===== src/rtl/map_port_arbiter.sv =====
// map_port_arbiter: shares map RAM port b among pacman and two ghosts.
// Optional MAP_ARB_PACMAN_PRIO_EN: pacman always wins, ghosts round-robin.
module map_port_arbiter #(
    parameter int RD_LAT = 2,
    parameter int ROWS   = 30,
    parameter int COLS   = 40
) (
    input  logic         CLOCK_50,
    input  logic         reset_n,
    input  logic [2:0]   req,
    input  logic [14:0]  req_row,
    input  logic [17:0]  req_col,
    input  logic [11:0]  req_code,
    output logic [2:0]   gnt,
    output logic [2:0]   done,
    output logic [3:0]   old_code,
    output logic         err,
    output logic         busy,
    output logic [4:0]   ram_addr,
    output logic         ram_wren,
    output logic [159:0] ram_wrdata,
    input  logic [159:0] ram_rddata
);

    typedef enum logic [1:0] {IDLE, READ, WRITE, DONE} state_t;

    state_t         state, state_d;
    logic [1:0]     cnt, cnt_d;
    logic [1:0]     last, last_d;
    logic [1:0]     idx, idx_d;
    logic [5:0]     col, col_d;
    logic [3:0]     code, code_d;
    logic [2:0]     gnt_d, done_d;
    logic           err_d, wren_d;
    logic [4:0]     addr_d;
    logic [159:0]   wrdata_d;
    logic [3:0]     old_d;

    logic [1:0]     sel;
    logic [4:0]     s_row;
    logic [5:0]     s_col;
    logic [3:0]     s_code;
    logic [8:0]     lo;
    logic [3:0]     old_f;
    logic [159:0]   merged;

    // Pick the next requester to serve from the request levels.
`ifdef MAP_ARB_PACMAN_PRIO_EN
    always_comb begin
        if (req[0])
            sel = 2'd0;
        else if (req[1] && req[2])
            sel = (last == 2'd1) ? 2'd2 : 2'd1;
        else if (req[1])
            sel = 2'd1;
        else
            sel = 2'd2;
    end
`else
    logic       found;
    logic [1:0] nxt;
    always_comb begin
        sel   = last;
        found = 1'b0;
        nxt   = 2'd0;
        for (int k = 1; k <= 3; k++) begin
            nxt = 2'((int'(last) + k) % 3);
            if (!found && req[nxt]) begin
                sel   = nxt;
                found = 1'b1;
            end
        end
    end
`endif

    // Route the selected requester's operands.
    always_comb begin
        unique case (sel)
            2'd0: begin
                s_row  = req_row[4:0];
                s_col  = req_col[5:0];
                s_code = req_code[3:0];
            end
            2'd1: begin
                s_row  = req_row[9:5];
                s_col  = req_col[11:6];
                s_code = req_code[7:4];
            end
            default: begin
                s_row  = req_row[14:10];
                s_col  = req_col[17:12];
                s_code = req_code[11:8];
            end
        endcase
    end

    // Locate the latched cell in the row; column 0 is the top nibble.
    always_comb begin
        lo     = 9'd156 - {1'b0, col, 2'b00};
        old_f  = ram_rddata[lo +: 4];
        merged = (ram_rddata & ~(160'hF << lo)) | ({156'd0, code} << lo);
    end

    // Next-state and next-output logic for the read-modify-write sequence.
    always_comb begin
        state_d  = state;
        cnt_d    = cnt;
        last_d   = last;
        idx_d    = idx;
        col_d    = col;
        code_d   = code;
        gnt_d    = 3'b000;
        done_d   = 3'b000;
        err_d    = 1'b0;
        wren_d   = 1'b0;
        addr_d   = ram_addr;
        wrdata_d = ram_wrdata;
        old_d    = old_code;
        unique case (state)
            IDLE: begin
                if (|req) begin
                    idx_d      = sel;
`ifdef MAP_ARB_PACMAN_PRIO_EN
                    if (sel != 2'd0)
                        last_d = sel;
`else
                    last_d     = sel;
`endif
                    col_d      = s_col;
                    code_d     = s_code;
                    gnt_d[sel] = 1'b1;
                    if (s_row >= 5'(ROWS) || s_col >= 6'(COLS)) begin
                        state_d     = DONE;
                        err_d       = 1'b1;
                        done_d[sel] = 1'b1;
                        old_d       = 4'd0;
                    end else begin
                        state_d = READ;
                        addr_d  = s_row;
                        cnt_d   = 2'd0;
                    end
                end
            end
            READ: begin
                if (cnt == 2'(RD_LAT - 1)) begin
                    state_d  = WRITE;
                    old_d    = old_f;
                    wrdata_d = merged;
                    wren_d   = 1'b1;
                end else begin
                    cnt_d = cnt + 2'd1;
                end
            end
            WRITE: begin
                state_d     = DONE;
                done_d[idx] = 1'b1;
            end
            default: begin
                state_d = IDLE;
            end
        endcase
    end

    // State and registered outputs.
    always_ff @(posedge CLOCK_50 or negedge reset_n) begin
        if (!reset_n) begin
            state      <= IDLE;
            cnt        <= 2'd0;
            last       <= 2'd2;
            idx        <= 2'd0;
            col        <= 6'd0;
            code       <= 4'd0;
            gnt        <= 3'b000;
            done       <= 3'b000;
            err        <= 1'b0;
            busy       <= 1'b0;
            ram_addr   <= 5'd0;
            ram_wren   <= 1'b0;
            ram_wrdata <= 160'd0;
            old_code   <= 4'd0;
        end else begin
            state      <= state_d;
            cnt        <= cnt_d;
            last       <= last_d;
            idx        <= idx_d;
            col        <= col_d;
            code       <= code_d;
            gnt        <= gnt_d;
            done       <= done_d;
            err        <= err_d;
            busy       <= (state_d != IDLE);
            ram_addr   <= addr_d;
            ram_wren   <= wren_d;
            ram_wrdata <= wrdata_d;
            old_code   <= old_d;
        end
    end

endmodule

===== config.mk =====
export PLATFORM = ihp-sg13g2
export DESIGN_NAME = map_port_arbiter
export DESIGN_NICKNAME = d
export VERILOG_FILES = /design/src/rtl/map_port_arbiter.sv
export SDC_FILE = /design/constraint.sdc
export NUM_CORES = 1
export LEC_CHECK = 0
export ABC_CLOCK_PERIOD_IN_PS = 2450
export BUFFER_PORTS_ARGS = -buffer_cell sg13g2_buf_2
export CAP_MARGIN = 20
export CORE_MARGIN = 20
export CORE_UTILIZATION = 55
export DETAILED_ROUTE_END_ITERATION = 16
export GPL_ROUTABILITY_DRIVEN = 1
export GPL_TIMING_DRIVEN = 0
export PLACE_DENSITY = 0.85
export SLEW_MARGIN = 30
export SYNTH_ARGS = -nofsm -noshare
export SYNTH_HDL_FRONTEND = slang
export SYNTH_SLANG_ARGS = --single-unit

===== constraint.sdc =====
create_clock -name CLOCK_50 -period 2.45 [get_ports CLOCK_50]
set_input_delay 0.3675 -clock CLOCK_50 [delete_from_list [all_inputs] [get_ports CLOCK_50]]
set_output_delay 0.3675 -clock CLOCK_50 [all_outputs]
set_load 0.02 [all_outputs]

; ---- Yosys cells after proc, flatten, opt, wreduce, memory -nomap -nowiden
; Index checks and enable logic that the tools add are counted.
[op_classes]
add_sub_neg = 5
div = 3
order_cmp = 9
eq_ne = 9
n_shift = 3
n_mux = 40
bitwise = 4
n_reduce_logical = 17
[ops]
columns = operator, n
row1 = $and 160x160->160, 1
row2 = $not 160->160, 1
row3 = $or 160x160->160, 1
row4 = $shiftx 160x10->4, 1
row5 = $shl 4x9->160, 1
row6 = $shl 4x9->160 const A, 1
row7 = $mod 32x3->32 const B, 3
row8 = $mux 2, 9
row9 = $pmux 4 s2, 2
row10 = $lt 2x3->1 const B, 5
row11 = $mux 1, 12
row12 = $mux 3, 4
row13 = $mux 4, 3
row14 = $pmux 6 s2, 1
row15 = $ne 2x2->1 const B, 5
row16 = $pmux 5 s2, 1
row17 = $sub 8x8->9 const A, 1
row18 = $reduce_and 4->1, 2
row19 = $add 2x2->3 const B, 2
row20 = $bmux 1 s2, 3
row21 = $eq 2x1->1 const B, 3
row22 = $ge 6x6->1 const B, 1
row23 = $pmux 2 s3, 1
row24 = $pmux 3 s2, 1
row25 = other kinds (16), 25
[word_totals]
register_bits = 196
inputBits = 210
out_inout_bits = 178
elab_cells = 104

; ---- Depth between registers and ports, before layout
; Gate-level depths: netlist of run 1.
[logic_depth]
word_depth = 19
mapped_depth = 10
mapped_depth_nobuf = 7

; ---- Least setup slack after synthesis of run 1
; OpenSTA, ideal clock, no wires.
[synth_path]
kind = in2reg
startpoint = in req[1]
endpoint = reg old_code[0]
setup_ns = 0.122
arrival_ns = 1.421
required_time_ns = 2.328
setup_slack_ns = 0.907
path_stages = 9
path_buffers = 2
path_cell_list = buf_16 nor2b_2 o21ai_1 buf_4 a22oi_1 and3_2 a221oi_1 nor3_2 mux2_1
[synth_via]
elab_chain_cells = 15
elab_cells_between_ends = 26
cone_classes = order compare (2) / eq/ne (3) / mux (13) / reduce/logical (8)
[synth_lines]
columns = item, line_no
row1 = start: declaration, 10  ; input logic [2:0] req,
row2 = $bmux 1 s2, 68  ; if (!found && req[nxt]) begin
row3 = $mux 1 (implied by the code), 68
row4 = $mux 1, 68
row5 = $logic_not 1->1, 68
row6 = $logic_and 1x1->1, 68
row7 = $mux 1, 68
row8 = $logic_not 1->1, 68
row9 = $logic_and 1x1->1, 68
row10 = $mux 2, 68
row11 = $eq 2x1->1 or $logic_not 2->1 (tied branches), 78  ; unique case (sel)
row12 = $pmux 6 s2 or $pmux 5 s2 (tied branches), 78
row13 = $ge 6x6->1 or $ge 5x5->1 (tied branches), 132  ; if (s_row >= 5'(ROWS) || s_col >= 6'(COLS)) begin
row14 = $logic_or 1x1->1, 132
row15 = $ne 2x2->1 (no source line), n/a
row16 = $reduce_and 4->1 (no source line) *, n/a
row17 = end signal: assignment, 195  ; old_code <= old_d;
row18 = end: declaration, 16  ; output logic [3:0] old_code,
; Mark *: on every way between the ends. The rest lies on a longest branch, timed or not. The select of a mux whose other input is x is not followed.
; A chain may end at the register's enable or synchronous reset.

; ---- Final worst setup path of run 1
[layout_path]
startpoint = reg col[0]
endpoint = reg ram_wrdata[17]
[layout_via]
elab_chain_cells = 5
elab_cells_between_ends = 6
cone_classes = add/sub (1) / shift (2) / bitwise (3)
[layout_lines]
columns = item, line_no
row1 = start: declaration, 31  ; logic [5:0] col, col_d;
row2 = start signal: assignment, 186  ; col <= col_d;
row3 = $sub 8x8->9 *, 99  ; lo = 9'd156 - {1'b0, col, 2'b00};
row4 = $shl 4x9->160, 101  ; merged = (ram_rddata & ~(160'hF << lo)) | ({156'd0, code} << lo);
row5 = $not 160->160, 101
row6 = $and 160x160->160, 101
row7 = $or 160x160->160 *, 101
row8 = end signal: assignment, 194  ; ram_wrdata <= wrdata_d;
row9 = end: declaration, 21  ; output logic [159:0] ram_wrdata,
; Mark *: on every way between the ends. The rest lies on a longest branch, timed or not.

==> results.json, run 1 <==
{
  "fmax_mhz": 438,
  "p_per_area_mw_per_mm2": 649,
  "yosysSeqAreaShare": 0.463,
  "synth_seq_cells": 195,
  "drtIter0Drc": 1187,
  "clock_latency_ps": 380,
  "port_buffers": 385,
  "drv_fanout": 1,
  "cpPeakStageDelay_ps": 300,
  "slowest_stage": "buf_1",
  "cellLeakagePower_nw": 859,
  "setup_viol": 0,
  "p_sw_frac": 0.330,
  "wl_metal2_um": 31400,
  "cts_hold_buf": 0,
  "antenna_found_initial": 0,
  "reg2reg_depth": 9,
  "vdd_drop_max_mv": 8.66,
  "relSlewSlack": 0.846,
  "min_from": "ram_rddata[129]",
  "postCtsSetupRepairBufs": 0,
  "post-route-drc-count": 0,
  "clock_skew_ps": 11.3,
  "synth_cells": 1110,
  "grt_use_total": 0.160,
  "nWellTaps": 0,
  "finalMaxSlewViolations": 0,
  "numClockSinks": 195,
  "die_w_um": 234,
  "grt_overflow": 0,
  "worstMarginPinSlew_ps": 386,
  "violations": "max-fanout violations",
  "syn2layout_area_growth_pct": 28.0,
  "ff2ff_setup_slack_ps": 170,
  "viasPerCell": 6.95,
  "drt-total-wl_um": 68100,
  "rows": 50,
  "clkPwrFrac": 0.174,
  "hold_viol": 0,
  "switchingPower_mw": 5.66,
  "synth.avg_cell_area_sq_um": 18.6,
  "finalCritPeriodShare": 0.931,
  "cts_max_level": 5,
  "vias": 11500,
  "crit_chain": "buf_4, buf_8, buf_2, buf_4, buf_1, nand2_2, nor2_1, mux2_1, mux2_1",
  "gp_congestion": 0.624,
  "drt_pass1_iterations": 4,
  "startpoint_type": "register",
  "coreArea_sq_mm": 0.0366,
  "die_area_sq_mm": 0.0546,
  "cts_made_buffers": 49,
  "pwr-share-comb": 0.423,
  "grt_max_degree": 17,
  "ys_dominant_reg_cell": "dfrbpq_1",
  "worstPathMaxFanout": 8,
  "place_inst": 1600,
  "clockBufferDepth": 3,
  "ys_types": 34,
  "start_util": 0.564,
  "rr_endpoint": "ram_wrdata[17]$_DFFE_PN0P_",
  "p_int_mw": 11.5,
  "crit_path_start": "col[0]$_DFFE_PN0P_",
  "final_cells": 1652,
  "drive_gt1_frac": 0.301,
  "rsz0062_at_grt": "false",
  "clk_pin_slew_ps": 30,
  "grt_pass1_wl_um": 95400,
  "num_antenna_cells": 0,
  "p_seq_frac": 0.404,
  "first_global_vias": 11200,
  "required_ps": 2710,
  "dr_wl_metal3_um": 30100,
  "ant_nets": 0,
  "cts_root_buf": "buf_8",
  "crit_type": "register to register",
  "min_period_ps": 2280,
  "io_pins": 388,
  "dpl.hpwl_um": 55500,
  "synth_nets": 1320,
  "fillCellCount": 1547,
  "yosysWarnings": 1,
  "cp-end-kind": "register",
  "wl_per_cell_um": 41.2,
  "holdPathEnd": "ram_wrdata[129]$_DFFE_PN0P_",
  "hp-class": "primary input to register",
  "wl_metal4_um": 6460,
  "cts_tree": "done",
  "final_nets": 1861,
  "status": "finished with violations",
  "maxCapViolations": 0,
  "r2r_start": "col[0]$_DFFE_PN0P_",
  "power.total_mw": 17.1,
  "hold_path_depth": 4,
  "chipHeight_um": 234,
  "arrival_ps": 2540,
  "synth_area_sq_mm": 0.0206
}
==> worst max-delay path by stage <==
stage | to | cells after the start | slack (ps)
2_1_floorplan | old_code[0]$_DFFE_PN0P_ | 9 | 910
3_3_place_gp | ram_wrdata[102]$_DFFE_PN0P_ | 1 | -500
3_5_place_dp | ram_wrdata[17]$_DFFE_PN0P_ | 9 | -140
4_1_cts | ram_wrdata[17]$_DFFE_PN0P_ | 9 | 90
5_1_grt | ram_wrdata[68]$_DFFE_PN0P_ | 11 | 60
6_report | ram_wrdata[17]$_DFFE_PN0P_ | 9 | 170
==> per-stage QoR <==
step | setup WS (ps) | hold slack, ps | utilization | area, sq um | TNS (ps)
4_1_cts | 92.5 | 214 | 0.722 | 26400 | 0
3_5_place_dp | -136 | 295 | 0.681 | 24900 | -2660
2_1_floorplan | 907 | 282 | - | 20600 | 0
3_3_place_gp | -502 | 290 | 0.660 | 24100 | -81790
6_report | 168 | 253 | 0.723 | 26400 | 0
5_1_grt | 55.0 | 228 | 0.723 | 26400 | 0
==> sequential cells by signal (all words and copies together), names as in the netlist <==
signal,flops
idx,1
cnt,2
ram_wrdata,160
state,2
err,1
col,6
last,2
ram_wren,1
code,4
done,3
busy,1
old_code,4
ram_addr,5
gnt,3
==> critical path, delay by kind of cell (launching register included) <==
kind / cells / cell delay, ps
multiplexers: 2 / 370
buffers and inverters: 5 / 1030
AND/OR/NAND/NOR: 2 / 580
flip-flops: 1 / 170
==> synthesized netlist by cell type (5+ instances only) <==
cell	instances	area, sq um
a21o_1	5	63.5
a21oi_1	161	1460
a221oi_1	12	174
a22oi_1	13	141
and2_1	6	54.4
and3_1	5	63.5
buf_1	59	428
buf_2	29	263
buf_4	8	116
buf_8	5	118
dfrbpq_1	195	9550
inv_1	13	70.8
mux2_1	195	3540
mux4_1	35	1330
nand2_1	39	283
nand2b_1	13	118
nand3_1	16	145
nand3b_1	16	203
nand4_1	5	54.4
nor2_1	119	864
nor2b_1	94	853
o21ai_1	41	372
or2_1	6	54.4
==> metal layers <==
layer | vias up | part of all wire | track usage
Metal5 | - | 0.0012 | 0
Metal4 | 13 | 0.095 | 0.0195
Metal2 | 5563 | 0.46 | 0.387
Metal3 | 716 | 0.44 | 0.250
Metal1 | 5184 | - | -
==> cell type report <==
class | instances | area, sq um | share of cell area
Inverter | 16 | 92.5 | 0.00350
Sequential cell | 195 | 9550 | 0.362
Multi-Input combinational cell | 796 | 9980 | 0.378
Clock buffer | 49 | 1500 | 0.0569
Buffer | 103 | 1020 | 0.0385
Timing Repair Buffer | 490 | 4260 | 0.161
Clock inverter | 3 | 16.3 | 0.000618
==> power by group through the flow <==
stage | clock network, mW | registers [mW] | logic, mW
global placement | 0 | 6.89 | 6.62
floorplan | 0 | 7.57 | 3.50
global route | 3.09 | 7.00 | 7.65
CTS | 2.95 | 6.90 | 7.15
detailed placement | 0 | 6.91 | 7.10
finish | 2.98 | 6.92 | 7.24
==> repair_timing <==
action | in CTS | in global routing
resized for setup | 1 | 3
setup endpoints to repair | 39 | 12
endpoints found under the hold margin | 0 | 0
==> layout by cell type, fill, tap and decap left out, types with 8 or more instances in the layout <==
cell type  instances
nand3b_1          16
buf_8             38
nor2b_1           94
a21oi_1          161
nand2b_1          13
buf_2            416
nand2_1           37
nand3_1           16
mux2_1           195
buf_1            162
o21ai_1           41
a221oi_1          12
mux4_1            35
inv_1             16
a22oi_1           13
nor2_1           119
buf_4              8
buf_16            18
dfrbpq_1         195
==> kinds of logic (layout without fill, tap and decap cells) <==
| group | Yosys count | in the layout | share of synthesized area |
|---|---|---|---|
| and+or+nand+nor | 333 | 333 | 0.139 |
| AOI/OAI and AO/OA | 232 | 232 | 0.107 |
| muxes | 231 | 231 | 0.237 |
| DFF | 195 | 195 | 0.463 |
| buffers and inverters | 119 | 661 | 0.0537 |
No activity file was read; power rests on OpenSTA's default activity.
==> run 2: changes to the inputs <==
--- a/config.mk
+++ b/config.mk
@@ -5,15 +5,15 @@
 export SDC_FILE = /design/constraint.sdc
 export NUM_CORES = 1
 export LEC_CHECK = 0
-export ABC_CLOCK_PERIOD_IN_PS = 2450
+export ABC_CLOCK_PERIOD_IN_PS = 1950
 export BUFFER_PORTS_ARGS = -buffer_cell sg13g2_buf_2
 export CAP_MARGIN = 20
 export CORE_MARGIN = 20
-export CORE_UTILIZATION = 55
+export CORE_UTILIZATION = 48
 export DETAILED_ROUTE_END_ITERATION = 16
 export GPL_ROUTABILITY_DRIVEN = 1
 export GPL_TIMING_DRIVEN = 0
-export PLACE_DENSITY = 0.85
+export PLACE_DENSITY = 0.79
 export SLEW_MARGIN = 30
 export SYNTH_ARGS = -nofsm -noshare
 export SYNTH_HDL_FRONTEND = slang
==> constraint.sdc (replaced) <==
create_clock -name CLOCK_50 -period 1.95 [get_ports CLOCK_50]
set_input_delay 0.2925 -clock CLOCK_50 [delete_from_list [all_inputs] [get_ports CLOCK_50]]
set_output_delay 0.2925 -clock CLOCK_50 [all_outputs]
set_load 0.02 [all_outputs]
==> run 2 against run 1 <==
Against the previous run: the run ends with max-fanout violations, negative setup slack unresolved; critical path depth is 2 higher; combinational power is 26% higher; core utilization is 9.4 points lower; flip-flop and latch count stayed put; clock power is 26% higher; non-clock buffer count is 7 higher; final area is 0.53% higher; register-to-register slack worse by 210 ps; wire length is 0.43% higher; global-route usage is 1.6 points lower; hold slack worse by 80 ps; fmax is 14% higher.
==> results.json, run 2 (synthesis gave the netlist of run 1 again) <==
{
  "grt_use_total": 0.144,
  "port_buffers": 385,
  "crit_chain": "buf_4, buf_8, buf_2, buf_2, buf_2, nand3b_1, buf_2, nor2_1, nor2b_1, a21oi_1, a21oi_1",
  "clk_pin_slew_ps": 30,
  "cellLeakagePower_nw": 1180,
  "clock_skew_ps": 21.5,
  "cts_max_level": 5,
  "finalCritPeriodShare": 1.02,
  "cpLargestDelayFamily": "buffers and inverters",
  "ff2ff_setup_slack_ps": -40,
  "cts_tree": "done",
  "hold_viol": 0,
  "arrival_ps": 2240,
  "dpl.hpwl_um": 56700,
  "grt_pass1_wl_um": 95600,
  "drv_fanout": 1,
  "reg_top3": "ram_wrdata (160), col (6), ram_addr (5)",
  "timing.final.ws_setup_ps": -44.6,
  "fin_area_sq_mm": 0.0266,
  "first_global_vias": 11300,
  "required_ps": 2200,
  "coreArea_sq_mm": 0.0422,
  "dp_slack_ps": -608,
  "drtIter0Drc": 917,
  "worstPathMaxFanout": 8,
  "nWellTaps": 0,
  "fmax_mhz": 501,
  "grt.busiest_layer": "Metal2",
  "rows": 54,
  "rsz0062_at_grt": "true",
  "finalMaxSlewViolations": 0,
  "setup_viol": 8,
  "status": "finished with violations",
  "drt_pass1_iterations": 5,
  "final_util": 0.629,
  "crit_top_cell": "buf_2",
  "final_nets": 1868,
  "syn2layout_area_growth_pct": 28.7,
  "timing.hold.ws_ps": 173,
  "grt_max_degree": 17,
  "grt_overflow": 0,
  "clock_latency_ps": 390,
  "cpPeakStageDelay_ps": 280,
  "drive_gt1_frac": 0.311,
  "layout_commonest_cell": "buf_2",
  "cts_root_buf": "buf_8",
  "start_util": 0.489,
  "crit_type": "register to register",
  "drt-total-wl_um": 68400,
  "fillCellCount": 2122,
  "largest_reg_flops": 160,
  "maxCapViolations": 0,
  "cts_made_buffers": 49,
  "io_pins": 388,
  "gp_congestion": 0.602,
  "final_cells": 1659,
  "metal2_usage": 0.338,
  "grtUsagemetal4": 0.0223,
  "cp-end-kind": "register",
  "slowest_stage": "nor2_1",
  "vdd_drop_max_mv": 10.3,
  "top_register": "ram_wrdata",
  "clockBufferDepth": 3,
  "p_per_area_mw_per_mm2": 811,
  "viasPerCell": 6.75,
  "die_w_um": 247,
  "path_buf_inv": 6,
  "worstMarginPinSlew_ps": 367,
  "hp-class": "primary input to register",
  "wl_per_cell_um": 41.2,
  "relSlewSlack": 0.853,
  "mostFrequentLayoutCells": "buf_2 (422), mux2_1 (195), dfrbpq_1 (195)",
  "min_period_ps": 1990,
  "post-route-drc-count": 0,
  "num_antenna_cells": 0,
  "place_inst": 1601,
  "numClockSinks": 195,
  "violations": "max-fanout violations, negative setup slack",
  "vias": 11200,
  "gr-usage-metal3": 0.228,
  "place_area_sq_mm": 0.0249,
  "ant_nets": 0,
  "antenna_found_initial": 0,
  "die_area_sq_mm": 0.0612,
  "cts_hold_buf": 0,
  "startpoint_type": "register",
  "chipHeight_um": 247
}
==> run 2: cell types whose count changed in the layout (fill, tap and decap cells not counted), sizes merged <==
| cell | delta |
|---|---|
| buf | +7 |
==> run 2: tightest hold or removal path: stages <==
cell     delay [ps]
buf_2            60
nor2b_1          70
a21oi_1          40
a21oi_1          60
==> run 2: path summary, 6_finish.rpt <==
path	endpoint	startpoint	cells after the start
setup / recovery	ram_wrdata[71]$_DFFE_PN0P_	col[1]$_DFFE_PN0P_	11
hold / removal	ram_wrdata[137]$_DFFE_PN0P_	ram_rddata[137]	4
setup reg to reg	ram_wrdata[71]$_DFFE_PN0P_	col[1]$_DFFE_PN0P_	11
hold reg to reg	ram_wrdata[103]$_DFFE_PN0P_	ram_wrdata[103]$_DFFE_PN0P_	2
max in group asynchronous	ram_wrdata[91]$_DFFE_PN0P_	reset_n	5
min in group asynchronous	ram_wrdata[88]$_DFFE_PN0P_	reset_n	2
==> run 2: what timing repair did <==
action / 4_1_cts / 5_1_grt
setup endpoints to repair: 64 / 74
gates resized for setup: 12 / 11
pin swaps: 3 / 1
cloned: 0 / 0
setup buffers: 4 / 2
==> run 2: per-layer routing <==
metal,wire length (um),part of all wire
Metal5,250,0.0037
Metal2,31200,0.46
Metal3,30700,0.45
Metal4,6200,0.091
==> run 2: where the power goes <==
group | internal (mW) | switching (mW) | total [mW]
combinational | 4.02 | 5.13 | 9.15
sequential | 8.02 | 0.631 | 8.65
clock | 2.44 | 1.29 | 3.74
total | 14.5 | 7.05 | 21.5
==> run 2: area by class of cell <==
type | instances | area (sq um) | area share
clock buffer | 49 | 1500 | 0.0566
timing repair buffer | 497 | 4370 | 0.164
multi-input combinational | 796 | 10000 | 0.377
clock inverter | 3 | 16.3 | 0.000615
inverter | 16 | 92.5 | 0.00348
buffer | 103 | 1020 | 0.0385
sequential | 195 | 9550 | 0.360
==> run 2: metrics by stage <==
stage,power [mW],setup TNS [ps]
finish,21.5,-163
global route,22.4,-1060
global placement,17.1,-175700
CTS,21.4,0
floorplan,13.9,0
detailed placement,17.6,-27130
==> run 3: changes to the inputs <==
--- a/config.mk
+++ b/config.mk
@@ -5,15 +5,16 @@
 export SDC_FILE = /design/constraint.sdc
 export NUM_CORES = 1
 export LEC_CHECK = 0
+export ABC_AREA = 1
 export ABC_CLOCK_PERIOD_IN_PS = 1950
 export BUFFER_PORTS_ARGS = -buffer_cell sg13g2_buf_2
 export CAP_MARGIN = 20
 export CORE_MARGIN = 20
-export CORE_UTILIZATION = 48
+export CORE_UTILIZATION = 47
 export DETAILED_ROUTE_END_ITERATION = 16
 export GPL_ROUTABILITY_DRIVEN = 1
 export GPL_TIMING_DRIVEN = 0
-export PLACE_DENSITY = 0.79
+export PLACE_DENSITY = 0.78
 export SLEW_MARGIN = 30
 export SYNTH_ARGS = -nofsm -noshare
 export SYNTH_HDL_FRONTEND = slang
==> run 3 against run 2 <==
Against the previous run: the flow still finishes with violations (max-fanout violations, negative setup slack); global-route usage grew 1.7 points; core utilization grew 1.3 points; via count grew 20%; largest cell class is now registers; first-iteration DRC count grew 50%; critical endpoint is now old_code[0]$_DFFE_PN0P_; largest power group unchanged; flip-flop and latch count is the same; fmax shrank 6.7%; non-clock buffer count grew 43; register-to-register slack lost 140 ps; sequential power grew 0.5%.
==> results.json, run 3 <==
{
  "r2r_start": "last[1]$_DFFE_PN1P_",
  "cellLeakagePower_nw": 1090,
  "cts_hold_buf": 0,
  "port_buffers": 387,
  "rows": 53,
  "clock_skew_ps": 7.86,
  "viasPerCell": 6.99,
  "ys_types": 27,
  "clk_pin_slew_ps": 30,
  "mostFrequentLayoutCells": "buf_2 (400), buf_1 (230), dfrbpq_1 (193)",
  "critPathCapture": "old_code[0]$_DFFE_PN0P_",
  "vias": 13400,
  "drv_fanout": 1,
  "hold_viol": 0,
  "top_register": "ram_wrdata",
  "antenna_found_initial": 0,
  "synth_commonest_cells": "dfrbpq_1 (195), a21oi_1 (170), nand2_1 (141), nor2_1 (140), a22oi_1 (135)",
  "synth_area_sq_mm": 0.0195,
  "coreArea_sq_mm": 0.0408,
  "synth_cells": 1317,
  "hp-class": "primary input to register",
  "largest_reg_flops": 160,
  "synth_most_common_cell": "dfrbpq_1",
  "finalMaxSlewViolations": 0,
  "final_nets": 2133,
  "reg_top3": "ram_wrdata (160), col (6), ram_addr (5)",
  "io_pins": 388,
  "dpl.hpwl_um": 61100,
  "grt_overflow": 0,
  "min_period_ps": 2140,
  "setup_viol": 18,
  "drive_gt1_frac": 0.280,
  "wl_per_cell_um": 39.0,
  "post-route-drc-count": 0,
  "reg2reg_depth": 23,
  "place_area_sq_mm": 0.0239,
  "num_antenna_cells": 0,
  "arrival_ps": 2390,
  "timing.hold.ws_ps": 101,
  "synth_top_area_share": 0.489,
  "dp_slack_ps": -753,
  "startpoint_type": "register",
  "timing.final.ws_setup_ps": -187,
  "crit_path_start": "last[1]$_DFFE_PN1P_",
  "synth_seq_cells": 195,
  "p_per_area_mw_per_mm2": 904,
  "cp-end-kind": "register",
  "numClockSinks": 195,
  "die_w_um": 244,
  "grt_pass1_wl_um": 104000,
  "violations": "max-fanout violations, negative setup slack",
  "rr_endpoint": "old_code[0]$_DFFE_PN0P_",
  "yosysWarnings": 1,
  "relSlewSlack": 0.856,
  "drt-total-wl_um": 75000,
  "yosysSeqAreaShare": 0.489,
  "ff2ff_setup_slack_ps": -190,
  "ant_nets": 0,
  "vdd_drop_max_mv": 16.1,
  "cts_max_level": 5,
  "die_area_sq_mm": 0.0595,
  "ys_dominant_reg_cell": "dfrbpq_1",
  "synth_nets": 1527,
  "synth.avg_cell_area_sq_um": 14.8,
  "start_util": 0.479,
  "clock_latency_ps": 380,
  "maxCapViolations": 0,
  "worstMarginPinSlew_ps": 361,
  "drt_pass1_iterations": 5,
  "nWellTaps": 0,
  "drtIter0Drc": 1377,
  "synth_area_leaders": "dfrbpq_1 (49%), a21oi_1 (7.9%), a22oi_1 (7.5%), a21o_1 (5.9%), o21ai_1 (5.6%)",
  "status": "finished with violations",
  "first_global_vias": 12900,
  "fmax_mhz": 468,
  "grt_use_total": 0.161,
  "yosysTopAreaCell": "dfrbpq_1",
  "rsz0062_at_grt": "true",
  "required_ps": 2210,
  "worstPathMaxFanout": 8,
  "crit_type": "register to register",
  "gp_congestion": 0.634,
  "cts_tree": "done",
  "layout_commonest_cell": "buf_2",
  "clockBufferDepth": 3,
  "fin_area_sq_mm": 0.0262,
  "finalCritPeriodShare": 1.10,
  "cts_made_buffers": 49,
  "grt_max_degree": 17,
  "cts_root_buf": "buf_8",
  "chipHeight_um": 244,
  "syn2layout_area_growth_pct": 34.0
}
-- run 3: changes by cell type in the layout (fill, tap and decap cells not counted), sizes merged, moves of 84 or more --
cell   before  now
inv        19  108
nand2      39  159
nor2b      97   13
a21o        5   90
mux2      196    0
a22oi      13  135
-- run 3: worst min path at each step --
stage               cells past startpoint                          to  slack (ps)                  startpoint
global placement                        2  ram_wrdata[41]$_DFFE_PN0P_         280  ram_wrdata[41]$_DFFE_PN0P_
floorplan                               2          cnt[0]$_DFFE_PN0P_         270          cnt[0]$_DFFE_PN0P_
finish                                  3          col[1]$_DFFE_PN0P_         100                  req_col[1]
detailed placement                      2  ram_wrdata[40]$_DFFE_PN0P_         280  ram_wrdata[40]$_DFFE_PN0P_
CTS                                     3          col[1]$_DFFE_PN0P_          70                  req_col[1]
global route                            3          col[0]$_DFFE_PN0P_          80                  req_col[6]
-- run 3: power by group --
part / switching [mW] / internal (mW)
Clock: 1.28 / 2.44
Combinational: 7.09 / 4.14
Sequential: 0.670 / 8.02
Total: 9.04 / 14.6
-- run 3: critical path, stage by stage (launching register included) --
cell      delay, ps
dfrbpq_1        180
buf_8            80
buf_1            80
nand2_2         100
nor2b_1          80
nor2_1           60
nand2_2          50
nand2_2          70
buf_2           100
buf_2            80
nand2_2          40
nand3_1         110
nand2_2          90
nand2_2         180
buf_1           120
nor2b_2          60
nor2_2           50
nand2_2          40
nand2_2          40
nand2_2          60
nand2_2         110
nand2_2         120
nand2_2          80
nand2_2          40
-- run 3: what timing repair did --
action | CTS | global route
pin swaps | 19 | 17
gates cloned | 0 | 0
endpoints found under the setup margin | 85 | 104
setup buffers | 53 | 16
resized for setup | 54 | 31
-- run 3: cell families after synthesis --
| family | Yosys count | share of synthesized area |
|---|---|---|
| AO/OA/AOI/OAI | 531 | 0.280 |
| AND/OR/NAND/NOR | 396 | 0.162 |
| flip-flops | 195 | 0.489 |
| buffers and inverters | 193 | 0.0671 |
| XOR/XNOR | 2 | 0.00149 |
-- run 3: cell type report --
type,count,area (sq um)
clock buffer,49,1500
buffer,84,682
clock inverter,3,16.3
sequential,195,9560
fill,2112,14600
multi-input combinational,929,8810
inverter,105,617
timing repair buffer,559,4970
-- run 3: per-stage QoR --
| step | setup TNS, ps | util | power [mW] | instances |
|---|---|---|---|---|
| floorplan | 0 | - | 14.0 | 1317 |
| finish | -2330 | 0.642 | 23.6 | 1924 |
| global route | -4680 | 0.642 | 24.6 | 1924 |
| CTS | -59.6 | 0.639 | 23.1 | 1918 |
| global placement | -178250 | 0.565 | 17.6 | 1704 |
| detailed placement | -12950 | 0.585 | 18.3 | 1818 |
-- run 3: routing by layer --
| metal | GRT usage | routed length, um | up-vias |
|---|---|---|---|
| Metal2 | 0.366 | 32000 | 6351 |
| Metal3 | 0.264 | 34200 | 1016 |
| Metal1 | - | - | 5996 |
| Metal5 | 0.00183 | 616 | - |
| Metal4 | 0.0239 | 8140 | 77 |
